### src/rtl/data_mem_responder_if.sv
// MEM-stage data-memory request/response bundle for data_mem_responder.
// err exists only when MEM_ERR_CHECK_EN is defined.
interface data_mem_responder_if #(
  parameter int unsigned WORD_LEN = 32
);
  logic                MEM_R_EN;
  logic                MEM_W_EN;
  logic [WORD_LEN-1:0] addr;
  logic [WORD_LEN-1:0] ST_value;
  logic [WORD_LEN-1:0] rd_data;
  logic                ready;
  logic                stall;
`ifdef MEM_ERR_CHECK_EN
  logic                err;
`endif

  modport master (
    output MEM_R_EN, MEM_W_EN, addr, ST_value,
    input  rd_data, ready, stall
`ifdef MEM_ERR_CHECK_EN
    , err
`endif
  );

  modport slave (
    input  MEM_R_EN, MEM_W_EN, addr, ST_value,
    output rd_data, ready, stall
`ifdef MEM_ERR_CHECK_EN
    , err
`endif
  );
endinterface

### src/rtl/data_mem_responder.sv
// Multi-cycle data RAM responder with programmable wait states and pipeline stall.
// Optional address checking (err output, suppressed access) with MEM_ERR_CHECK_EN.
module data_mem_responder #(
  parameter int unsigned WORD_LEN    = 32,
  parameter int unsigned DEPTH       = 64,
  parameter int unsigned BASE_ADDR   = 1024,
  parameter int unsigned WAIT_CYCLES = 2
) (
  input  logic                clk,
  input  logic                rst,
  data_mem_responder_if.slave bus
);
  localparam int unsigned         IDX_W     = (DEPTH > 1) ? $clog2(DEPTH) : 1;
  localparam logic [WORD_LEN-1:0] BASE      = WORD_LEN'(BASE_ADDR);
  localparam logic [3:0]          WAIT_INIT = 4'(WAIT_CYCLES);

  typedef enum logic [1:0] {IDLE, BUSY, DONE} state_t;

  state_t              r_state, w_next;
  logic [3:0]          r_cnt;
  logic                r_is_st;
  logic [IDX_W-1:0]    r_idx;
  logic [WORD_LEN-1:0] r_st_val;
  logic [WORD_LEN-1:0] r_rd_data;
  logic [WORD_LEN-1:0] r_mem [DEPTH];

  logic                w_req;
  logic                w_fire;
  logic                w_ok;
  logic [WORD_LEN-1:0] w_off;
  logic [IDX_W-1:0]    w_idx;

  assign w_req  = bus.MEM_R_EN | bus.MEM_W_EN;
  assign w_off  = bus.addr - BASE;
  assign w_idx  = IDX_W'(w_off >> 2);
  assign w_fire = (r_state == BUSY) && (r_cnt == '0);

`ifdef MEM_ERR_CHECK_EN
  localparam logic [WORD_LEN-1:0] LIMIT = WORD_LEN'(BASE_ADDR + 4 * DEPTH);

  logic r_err_op;
  logic r_err;
  logic w_addr_bad;

  assign w_addr_bad = (bus.addr < BASE) || (bus.addr >= LIMIT) || (bus.addr[1:0] != 2'b00);
  assign w_ok       = ~r_err_op;
  assign bus.err    = r_err;

  // Flag is raised on the completing edge so it appears alongside ready.
  always_ff @(posedge clk) begin
    if (rst) begin
      r_err_op <= 1'b0;
      r_err    <= 1'b0;
    end else begin
      if (r_state == IDLE && w_req) r_err_op <= w_addr_bad;
      if (w_fire && r_err_op)       r_err    <= 1'b1;
    end
  end
`else
  assign w_ok = 1'b1;
`endif

  always_ff @(posedge clk) begin
    if (rst) begin
      r_state   <= IDLE;
      r_cnt     <= '0;
      r_is_st   <= 1'b0;
      r_idx     <= '0;
      r_st_val  <= '0;
      r_rd_data <= '0;
    end else begin
      r_state <= w_next;
      if (r_state == IDLE && w_req) begin
        r_is_st  <= bus.MEM_W_EN;
        r_idx    <= w_idx;
        r_st_val <= bus.ST_value;
        r_cnt    <= WAIT_INIT;
      end else if (r_state == BUSY && r_cnt != '0) begin
        r_cnt <= r_cnt - 4'd1;
      end
      if (w_fire && !r_is_st && w_ok) r_rd_data <= r_mem[r_idx];
    end
  end

  // RAM is not reset; a store pending when rst arrives is dropped.
  always_ff @(posedge clk) begin
    if (!rst && w_fire && r_is_st && w_ok) r_mem[r_idx] <= r_st_val;
  end

  always_comb begin
    w_next = r_state;
    case (r_state)
      IDLE:    if (w_req) w_next = BUSY;
      BUSY:    if (r_cnt == '0) w_next = DONE;
      DONE:    w_next = IDLE;
      default: w_next = IDLE;
    endcase
  end

  assign bus.stall   = w_req && (r_state != DONE);
  assign bus.ready   = (r_state == DONE);
  assign bus.rd_data = r_rd_data;
endmodule
### src/flat_wrapper.sv
// flat-port wrapper written by rule: the top's interface ports become plain ports
module data_mem_responder_flat 
#(
  parameter int unsigned WORD_LEN    = 32,
  parameter int unsigned DEPTH       = 64,
  parameter int unsigned BASE_ADDR   = 1024,
  parameter int unsigned WAIT_CYCLES = 2
)
  (clk, rst, bus_MEM_R_EN, bus_MEM_W_EN, bus_addr, bus_ST_value, bus_rd_data, bus_ready, bus_stall);
  data_mem_responder_if #(.WORD_LEN(WORD_LEN)) bus_i ();
  input  logic clk;
  input  logic rst;
  input wire logic [$bits(bus_i.MEM_R_EN)-1:0] bus_MEM_R_EN;
  input wire logic [$bits(bus_i.MEM_W_EN)-1:0] bus_MEM_W_EN;
  input wire logic [$bits(bus_i.addr)-1:0] bus_addr;
  input wire logic [$bits(bus_i.ST_value)-1:0] bus_ST_value;
  output wire logic [$bits(bus_i.rd_data)-1:0] bus_rd_data;
  output wire logic [$bits(bus_i.ready)-1:0] bus_ready;
  output wire logic [$bits(bus_i.stall)-1:0] bus_stall;
  assign bus_i.MEM_R_EN = bus_MEM_R_EN;
  assign bus_i.MEM_W_EN = bus_MEM_W_EN;
  assign bus_i.addr = bus_addr;
  assign bus_i.ST_value = bus_ST_value;
  assign bus_rd_data = bus_i.rd_data;
  assign bus_ready = bus_i.ready;
  assign bus_stall = bus_i.stall;
  data_mem_responder #(.WORD_LEN(WORD_LEN), .DEPTH(DEPTH), .BASE_ADDR(BASE_ADDR), .WAIT_CYCLES(WAIT_CYCLES)) u_core (.clk(clk), .rst(rst), .bus(bus_i));
endmodule
### config.mk
export PLATFORM = ihp-sg13g2
export DESIGN_NAME = data_mem_responder_flat
export DESIGN_NICKNAME = d
export VERILOG_FILES = /design/src/rtl/data_mem_responder_if.sv /design/src/rtl/data_mem_responder.sv /design/src/flat_wrapper.sv
export SDC_FILE = /design/constraint.sdc
export NUM_CORES = 2
export LEC_CHECK = 0
export BUFFER_PORTS_ARGS = -buffer_cell sg13g2_buf_2
export CAP_MARGIN = 20
export CORE_MARGIN = 20
export CORE_UTILIZATION = 64
export DETAILED_ROUTE_END_ITERATION = 16
export HOLD_SLACK_MARGIN = 0.08
export PLACE_DENSITY = 0.81
export SYNTH_ARGS = -nofsm -noshare
export SYNTH_HDL_FRONTEND = slang
export SYNTH_SLANG_ARGS = --single-unit
### constraint.sdc
create_clock -name clk -period 3.8 [get_ports clk]
set_input_delay 1.14 -clock clk [delete_from_list [all_inputs] [get_ports clk]]
set_output_delay 1.14 -clock clk [all_outputs]
set_load 0.05 [all_outputs]
### ihp-sg13g2_excerpts/config.mk
# Some lines of ihp-sg13g2/config.mk
# A value set with ?= is a default, which the design's own settings replace.
export DONT_USE_CELLS += \
sg13g2_lgcp_1 \
sg13g2_sighold \
sg13g2_slgcp_1 \
sg13g2_dfrbp_2
export IO_PLACER_V ?= Metal2
export IO_PLACER_H ?= Metal3
export MIN_ROUTING_LAYER    ?= Metal2
export MAX_ROUTING_LAYER    ?= Metal5
### ihp-sg13g2_excerpts/tech.lef
# Some lines of ihp-sg13g2/lef/sg13g2_tech.lef
LAYER Metal2
  TYPE ROUTING ;
  DIRECTION VERTICAL ;
  PITCH 0.48 ;
  WIDTH 0.20 ;
END Metal2
LAYER Metal3
  TYPE ROUTING ;
  DIRECTION HORIZONTAL ;
  PITCH 0.42 ;
  WIDTH 0.20 ;
END Metal3
LAYER Metal4
  TYPE ROUTING ;
  DIRECTION VERTICAL ;
  PITCH 0.48 ;
  WIDTH 0.20 ;
END Metal4
LAYER Metal5
  TYPE ROUTING ;
  DIRECTION HORIZONTAL ;
  PITCH 0.42 ;
  WIDTH 0.20 ;
END Metal5
# Some lines of ihp-sg13g2/lef/sg13g2_stdcell.lef
SITE CoreSite
  CLASS CORE ;
  SIZE 0.48 BY 3.78 ;
END CoreSite
### ihp-sg13g2_excerpts/setRC.tcl
# Some lines of ihp-sg13g2/setRC.tcl
# kohm/um and pF/um, for estimates until the routed wires are extracted.
set_layer_rc -layer Metal2 -resistance 2.53519E-03 -capacitance 1.69121E-04
set_layer_rc -layer Metal3 -resistance 1.54329E-03 -capacitance 1.82832E-04
set_layer_rc -layer Metal4 -resistance 6.31424E-04 -capacitance 1.66454E-04
set_layer_rc -layer Metal5 -resistance 6.84051E-04 -capacitance 8.57431E-05
set_wire_rc -signal -resistance 2.07259E-03 -capacitance 1.73072E-04
set_wire_rc -clock -resistance 2.48603E-03 -capacitance 1.44812E-04
### ihp-sg13g2_excerpts/cells.lib
/* Excerpt of the cell library that the flow read, with its values unchanged. It holds, for a
   selection of cell families, the type with the most instances after synthesis. It also covers part
   of the worst setup path after layout. Delay tables are given for some arcs of that path, cut to
   the rows and columns near its slews and loads. Everything else is left out. */
/* ihp-sg13g2/lib/sg13g2_stdcell_typ_1p20V_25C.lib */
library (sg13g2_stdcell_typ_1p20V_25C) {
  delay_model : table_lookup;
  capacitive_load_unit (1,pf);
  leakage_power_unit : "1pW";
  time_unit : "1ns";
  voltage_unit : "1V";
  nom_temperature : 25;
  nom_voltage : 1.2;
  operating_conditions (sg13g2_stdcell_typ_1p20V_25C) {
    process : 1;
    temperature : 25;
    voltage : 1.2;
  }
  lu_table_template (TIMING_DELAY_7x7ds1) {
    variable_1 : input_net_transition;
    variable_2 : total_output_net_capacitance;
  }
  cell (sg13g2_a21oi_1) {
    area : 9.072;
    pin (Y) {
      direction : "output";
      function : "!((A1*A2)+B1)";
      max_capacitance : 0.3;
      timing () {
        related_pin : "A2";
        timing_sense : negative_unate;
        timing_type : combinational;
        cell_fall (TIMING_DELAY_7x7ds1) {
          index_1 ("0.174, 0.3294, 0.6408");
          index_2 ("0.001, 0.0234, 0.039");
          values ( \
            "0.0914559, 0.207923, 0.275062", \
            "0.117786, 0.261257, 0.336195", \
            "0.153592, 0.344823, 0.436272" \
          );
        }
      }
    }
    pin (A1) {
      direction : "input";
      capacitance : 0.00301392;
      rise_capacitance : 0.00298592;
      fall_capacitance : 0.00304192;
    }
    pin (A2) {
      direction : "input";
      capacitance : 0.00304949;
      rise_capacitance : 0.00309582;
      fall_capacitance : 0.00300316;
    }
    pin (B1) {
      direction : "input";
      capacitance : 0.00287829;
      rise_capacitance : 0.0029488;
      fall_capacitance : 0.00280779;
    }
  }
  cell (sg13g2_buf_1) {
    area : 7.2576;
    cell_leakage_power : 110.317;
    pin (X) {
      direction : "output";
      function : "A";
      max_capacitance : 0.3;
    }
    pin (A) {
      direction : "input";
      capacitance : 0.00226339;
      rise_capacitance : 0.00229273;
      fall_capacitance : 0.00223405;
    }
  }
  cell (sg13g2_buf_4) {
    area : 14.5152;
    pin (X) {
      direction : "output";
      function : "A";
      max_capacitance : 1.2;
      timing () {
        related_pin : "A";
        timing_sense : positive_unate;
        timing_type : combinational;
        cell_fall (TIMING_DELAY_7x7ds1) {
          index_1 ("0.0966, 0.174, 0.3294");
          index_2 ("0.001, 0.0936");
          values ( \
            "0.0998451, 0.165055", \
            "0.124525, 0.191821", \
            "0.159644, 0.231784" \
          );
        }
      }
    }
    pin (A) {
      direction : "input";
      capacitance : 0.00370215;
      rise_capacitance : 0.0038592;
      fall_capacitance : 0.00354511;
    }
  }
  cell (sg13g2_dfrbpq_1) {
    area : 48.9888;
    cell_leakage_power : 510.516;
    pin (Q) {
      direction : "output";
      function : "IQ";
      max_capacitance : 0.3;
      timing () {
        related_pin : "CLK";
        timing_sense : non_unate;
        timing_type : rising_edge;
        cell_fall (TIMING_DELAY_7x7ds1) {
          index_1 ("0.0186, 0.0966, 0.174");
          index_2 ("0.039, 0.0648");
          values ( \
            "0.243731, 0.300859", \
            "0.281603, 0.338701", \
            "0.306819, 0.363899" \
          );
        }
      }
    }
    pin (CLK) {
      direction : "input";
      capacitance : 0.00276968;
      rise_capacitance : 0.00296935;
      fall_capacitance : 0.00253673;
    }
    pin (D) {
      direction : "input";
      capacitance : 0.00141962;
      rise_capacitance : 0.00140953;
      fall_capacitance : 0.00142972;
    }
    pin (RESET_B) {
      direction : "input";
      capacitance : 0.00508666;
      rise_capacitance : 0.00509659;
      fall_capacitance : 0.00507838;
    }
    ff (IQ,IQN) {
      clear : "RESET_B'";
      clocked_on : "CLK";
      next_state : "D";
    }
  }
  cell (sg13g2_inv_1) {
    area : 5.4432;
    pin (Y) {
      direction : "output";
      function : "!(A)";
      max_capacitance : 0.3;
      timing () {
        related_pin : "A";
        timing_sense : negative_unate;
        timing_type : combinational;
        cell_rise (TIMING_DELAY_7x7ds1) {
          index_1 ("0.174, 0.3294");
          index_2 ("0.0234, 0.039, 0.0648");
          values ( \
            "0.16103, 0.211237, 0.285953", \
            "0.213087, 0.276414, 0.363301" \
          );
        }
      }
    }
    pin (A) {
      direction : "input";
      capacitance : 0.00286745;
      rise_capacitance : 0.0029192;
      fall_capacitance : 0.00281571;
    }
  }
  cell (sg13g2_mux2_1) {
    area : 18.144;
    cell_leakage_power : 246.339;
    pin (X) {
      direction : "output";
      function : "(!S*A0)+(S*A1)";
      max_capacitance : 0.3;
    }
    pin (A0) {
      direction : "input";
      capacitance : 0.00278055;
      rise_capacitance : 0.00282301;
      fall_capacitance : 0.00273808;
    }
    pin (A1) {
      direction : "input";
      capacitance : 0.00288461;
      rise_capacitance : 0.0029269;
      fall_capacitance : 0.00284232;
    }
    pin (S) {
      direction : "input";
      capacitance : 0.00505031;
      rise_capacitance : 0.00509659;
      fall_capacitance : 0.00500403;
    }
  }
  cell (sg13g2_nand4_1) {
    area : 10.8864;
    pin (Y) {
      direction : "output";
      function : "!(A*B*C*D)";
      max_capacitance : 0.3;
      timing () {
        related_pin : "B";
        timing_sense : negative_unate;
        timing_type : combinational;
        cell_fall (TIMING_DELAY_7x7ds1) {
          index_1 ("0.174, 0.3294");
          index_2 ("0.0234, 0.039, 0.0648");
          values ( \
            "0.311595, 0.435433, 0.638403", \
            "0.366828, 0.495835, 0.701153" \
          );
        }
      }
    }
    pin (A) {
      direction : "input";
      capacitance : 0.00287103;
      rise_capacitance : 0.00290247;
      fall_capacitance : 0.00283958;
    }
    pin (B) {
      direction : "input";
      capacitance : 0.00301034;
      rise_capacitance : 0.00310698;
      fall_capacitance : 0.00291369;
    }
    pin (C) {
      direction : "input";
      capacitance : 0.00302907;
      rise_capacitance : 0.00313842;
      fall_capacitance : 0.00291972;
    }
    pin (D) {
      direction : "input";
      capacitance : 0.00299934;
      rise_capacitance : 0.00312127;
      fall_capacitance : 0.00287742;
    }
  }
  cell (sg13g2_nor2_1) {
    area : 7.2576;
    pin (Y) {
      direction : "output";
      function : "!(A+B)";
      max_capacitance : 0.3;
      timing () {
        related_pin : "A";
        timing_sense : negative_unate;
        timing_type : combinational;
        cell_fall (TIMING_DELAY_7x7ds1) {
          index_1 ("0.3294, 0.6408, 1.263");
          index_2 ("0.0234, 0.039");
          values ( \
            "0.21205, 0.267323", \
            "0.290583, 0.365769", \
            "0.400171, 0.507214" \
          );
        }
      }
    }
    pin (A) {
      direction : "input";
      capacitance : 0.00304068;
      rise_capacitance : 0.00301218;
      fall_capacitance : 0.00306918;
    }
    pin (B) {
      direction : "input";
      capacitance : 0.00291906;
      rise_capacitance : 0.00299277;
      fall_capacitance : 0.00284534;
    }
  }
}
== Use of the excerpt's cells after synthesis ==
{| class="wikitable"
|+ Instances and area
! cell type !! count !! area of all instances (µm²)
|-
| mux2_1 || 2367 || 42946.8
|-
| dfrbpq_1 || 2125 || 104101.2
|-
| buf_1 || 302 || 2191.8
|-
| a21oi_1 || 194 || 1760.0
|-
| buf_4 || 171 || 2482.1
|-
| nor2_1 || 89 || 645.9
|-
| inv_1 || 17 || 92.5
|-
| nand4_1 || 10 || 108.9
|-
| types not in the excerpt (29) || 1878 || 30957.0
|-
| total || 7153 || 185286.3
|}

== Slew, load and delay along the final worst setup path ==
With extracted wires. A load is pins plus wire; the timer also models wire resistance, so a delay can differ from the table's value at that load.

* Kind: register to register
* Launch clock arrival: 0.4430 ns

{| class="wikitable"
|+ Arcs
! cell type !! timing arc !! edges !! input wire delay (ns) !! input transition (ns) !! fanout !! load capacitance (pF) !! cell delay (ns) !! output arrival (ns)
|-
| dfrbpq_1 || CLK -> Q || rise -> fall || 0.0000 || 0.0223 || 6 || 0.0644 || 0.2995 || 0.7425
|-
| buf_4 || A -> X || fall -> fall || 0.0036 || 0.2017 || 8 || 0.0613 || 0.1728 || 0.9189
|-
| buf_1 || A -> X || fall -> fall || 0.0045 || 0.0666 || 8 || 0.0659 || 0.2218 || 1.1452
|-
| inv_1 || A -> Y || fall -> rise || 0.0006 || 0.2076 || 6 || 0.0561 || 0.2754 || 1.4211
|-
| buf_1 || A -> X || rise -> rise || 0.0011 || 0.2499 || 8 || 0.0925 || 0.3745 || 1.7967
|-
| nor2_1 || A -> Y || rise -> fall || 0.0038 || 0.3780 || 3 || 0.0365 || 0.2729 || 2.0735
|-
| a22oi_1 || A1 -> Y || fall -> rise || 0.0006 || 0.1960 || 1 || 0.0319 || 0.3031 || 2.3771
|-
| nand4_1 || B -> Y || rise -> fall || 0.0015 || 0.2980 || 1 || 0.0443 || 0.5236 || 2.9023
|-
| a221oi_1 || C1 -> Y || fall -> rise || 0.0034 || 0.5415 || 1 || 0.0205 || 0.3869 || 3.2926
|-
| a21oi_1 || A2 -> Y || rise -> fall || 0.0008 || 0.3352 || 1 || 0.0020 || 0.1250 || 3.4184
|}

* Data arrival time: 3.4184 ns
* Required time: 4.1218 ns
* Setup slack: 0.7034 ns

==> impl_metrics.ini <==
[status]
outcome = finished with violations
violations = fanout limit

[synth]
synthMuxAreaShare_pct = 27.2
ys_seq_area_share_pct = 56.2
synthTopCellsByArea = dfrbpq_1, mux2_1, mux4_1
synth_compound_area_share_pct = 5.63
synth_comb_area_leader = multiplexers
synth-xor-area-share_pct = 0
synth_top_area_cell = dfrbpq_1
synth_top_area_share_pct = 56.2
syn-cell-area_mm2 = 0.185
syn_inst = 7153
yosys.area_share.simple_pct = 3.10
ys_types = 37
synth_area_per_cell_um2 = 25.9
ys_seq_elements = 2125
ys_warn_count = 1

[floorplan]
die_y_um = 578
start_util_pct = 64.7
core_mm2 = 0.287
fp.dieArea_mm2 = 0.334
taps = 0
rows = 141
die_w_um = 578
pin_count = 102

[global_route]
overflow = 0
grt_max_degree = 17
first_global_vias = 68600
antenna_found_initial = 6
grt_pass1_wl_um = 613000
grt_util_all_layers_pct = 16.2

[worst_setup_path]
crit_type = reg2reg
critPathMaxFanout = 8
cp_slowest_cell = nand4_1
cp_common_cell = buf_1
critPathTopFamily = buffers and inverters
end_kind = flop
path_cells = buf_4, buf_1, inv_1, buf_1, nor2_1, a22oi_1, nand4_1, a221oi_1, a21oi_1
startpoint_type = flop
path_buf_inv = 4
crit_path_max_incr_delay_ps = 520
worstPathRequired_ps = 4120
worstPathArrival_ps = 3420

[finish]
seq_area_mm2 = 0.104
area_delta_synth_final_pct = 15.1
layout_common_cells = mux2_1, dfrbpq_1, tiehi
fillers = 10700
antenna_cells = 0
drive_gt1_share_pct = 7.00
layout.nets = 10100
multi_input_area_mm2 = 0.0666
final_common_cell = mux2_1

[drt]
avgRoutedWirePerCell_um = 43.3
wl_um = 434000
vias = 67900
drtIter0Drc = 5471
first_pass_iters = 5
ant_nets = 0
via_per_inst = 6.77
drc = 0

[timing]
final_hold_viol_count = 0
rsz0062_at_grt = false
maxSlewViolCount = 0
fin_ws_ps = 703
worstMarginPinSlew_ps = 845
maxSlewHeadroom_pct = 66.3
fin_crit_sh_pct = 81.5
fin_skew_ps = 23.3
fin_tns_setup_ps = 0
fmax_mhz = 323
drv_fanout = 1
period_needed_ps = 3100
setup_viol = 0

[place]
dpl.hpwl_um = 326000
dp_slack_ps = 497
gp_congestion = 0.525
io_buffers = 75

[clock_network]
root_buffer = buf_16
cts_tree = done
cts.sinks = 2125
numCtsBuffers = 347
cts_buffer_depth = 4
cts_setup_buffers = 0
clock_latency_ps = 460
htree_levels = 6
clkTransAtPathRegs_ps = 20
cts_hold_buffers = 0
cts_resized = 0

[run]
drv_cap = 0

[power]
leakage_nw = 6220
powerDensity_mw_per_mm2 = 259
peakVddDrop_mv = 6.81

[min_path]
hp-class = reg2reg
==> synthesized netlist by cell type <==
library cell,number
mux2_1,2367
dfrbpq_1,2125
buf_1,302
a22oi_1,295
mux4_1,197
a221oi_1,196
a21oi_1,194
o21ai_1,189
buf_8,181
buf_4,171
nand2_1,168
buf_2,116
buf_16,98
nor2_1,89
a21o_1,72
nand2b_1,65
nand3_1,47
nand2_2,41
and2_1,39
nor2b_1,34
nor3_1,29
and4_1,28
or2_1,20
nand3b_1,19
inv_1,17
nor4_1,12
and3_1,10
nand4_1,10
or3_1,6
nor4_2,5
nor2_2,3
nor2b_2,3
inv_2,1
nand2b_2,1
nor3_2,1
or4_1,1
tiehi,1
==> registers in the layout, indices dropped and copies added (netlist names) <==
register,flops
u_core.bus.rd_data,32
u_core.r_cnt,4
u_core.r_idx,6
u_core.r_is_st,1
u_core.r_mem,2048
u_core.r_st_val,32
u_core.r_state,2
==> cell type report <==
class / count / area share [%]
sequential: 2125 / 48.8
multi-input combinational: 4141 / 31.3
inverter: 18 / 0.0468
tie: 2125 / 7.23
timing repair buffer: 1247 / 4.63
clock buffer: 378 / 8.03
==> report_power, final <==
group	switching, mW	internal, mW	total [mW]
logic	2.01	0.996	3.01
clock network	7.11	14.4	21.6
registers	0.153	30.6	30.7
==> cells by family (layout without fill, tap and decap cells) <==
| group | count (synthesis) | after routing |
|---|---|---|
| AO/OA/AOI/OAI | 946 | 946 |
| buffers and inverters | 886 | 1643 |
| flip-flops | 2125 | 2125 |
| multiplexers | 2564 | 2564 |
| other | 1 | 2125 |
| AND/OR/NAND/NOR | 631 | 631 |
==> routing by layer <==
metal	vias up	global-route usage, %	wire length [um]
Metal1	31700	-	-
Metal2	33100	38.7	214000
Metal3	3053	25.3	187000
Metal4	104	1.83	31500
Metal5	-	0.173	1800
==> final timing paths <==
path / start / end / slack [ps] / cells past startpoint
worst max-delay path: u_core.r_idx[2] / u_core.bus.rd_data[14] / 700 / 9
worst max register to register: u_core.r_idx[2] / u_core.bus.rd_data[14] / 700 / 9
worst min register to register: u_core.r_mem[44][13] / u_core.r_mem[44][13] / 310 / 1
worst min-delay path: u_core.r_mem[44][13] / u_core.r_mem[44][13] / 310 / 1
==> stage by stage <==
| stage | cell area, um2 | hold WS [ps] | util [%] | std cells | total power, mW |
|---|---|---|---|---|---|
| global route | 213000 | 320 | 74.4 | 10000 | 56.1 |
| floorplan | 201000 | 275 | - | 9277 | 32.9 |
| global placement | 196000 | 292 | 68.5 | 9656 | 33.8 |
| finish | 213000 | 313 | 74.4 | 10000 | 55.3 |
| detailed placement | 196000 | 307 | 68.5 | 9656 | 33.8 |
| CTS | 213000 | 314 | 74.4 | 10000 | 55.0 |
Note: power is estimated with default switching activity, not from simulation.
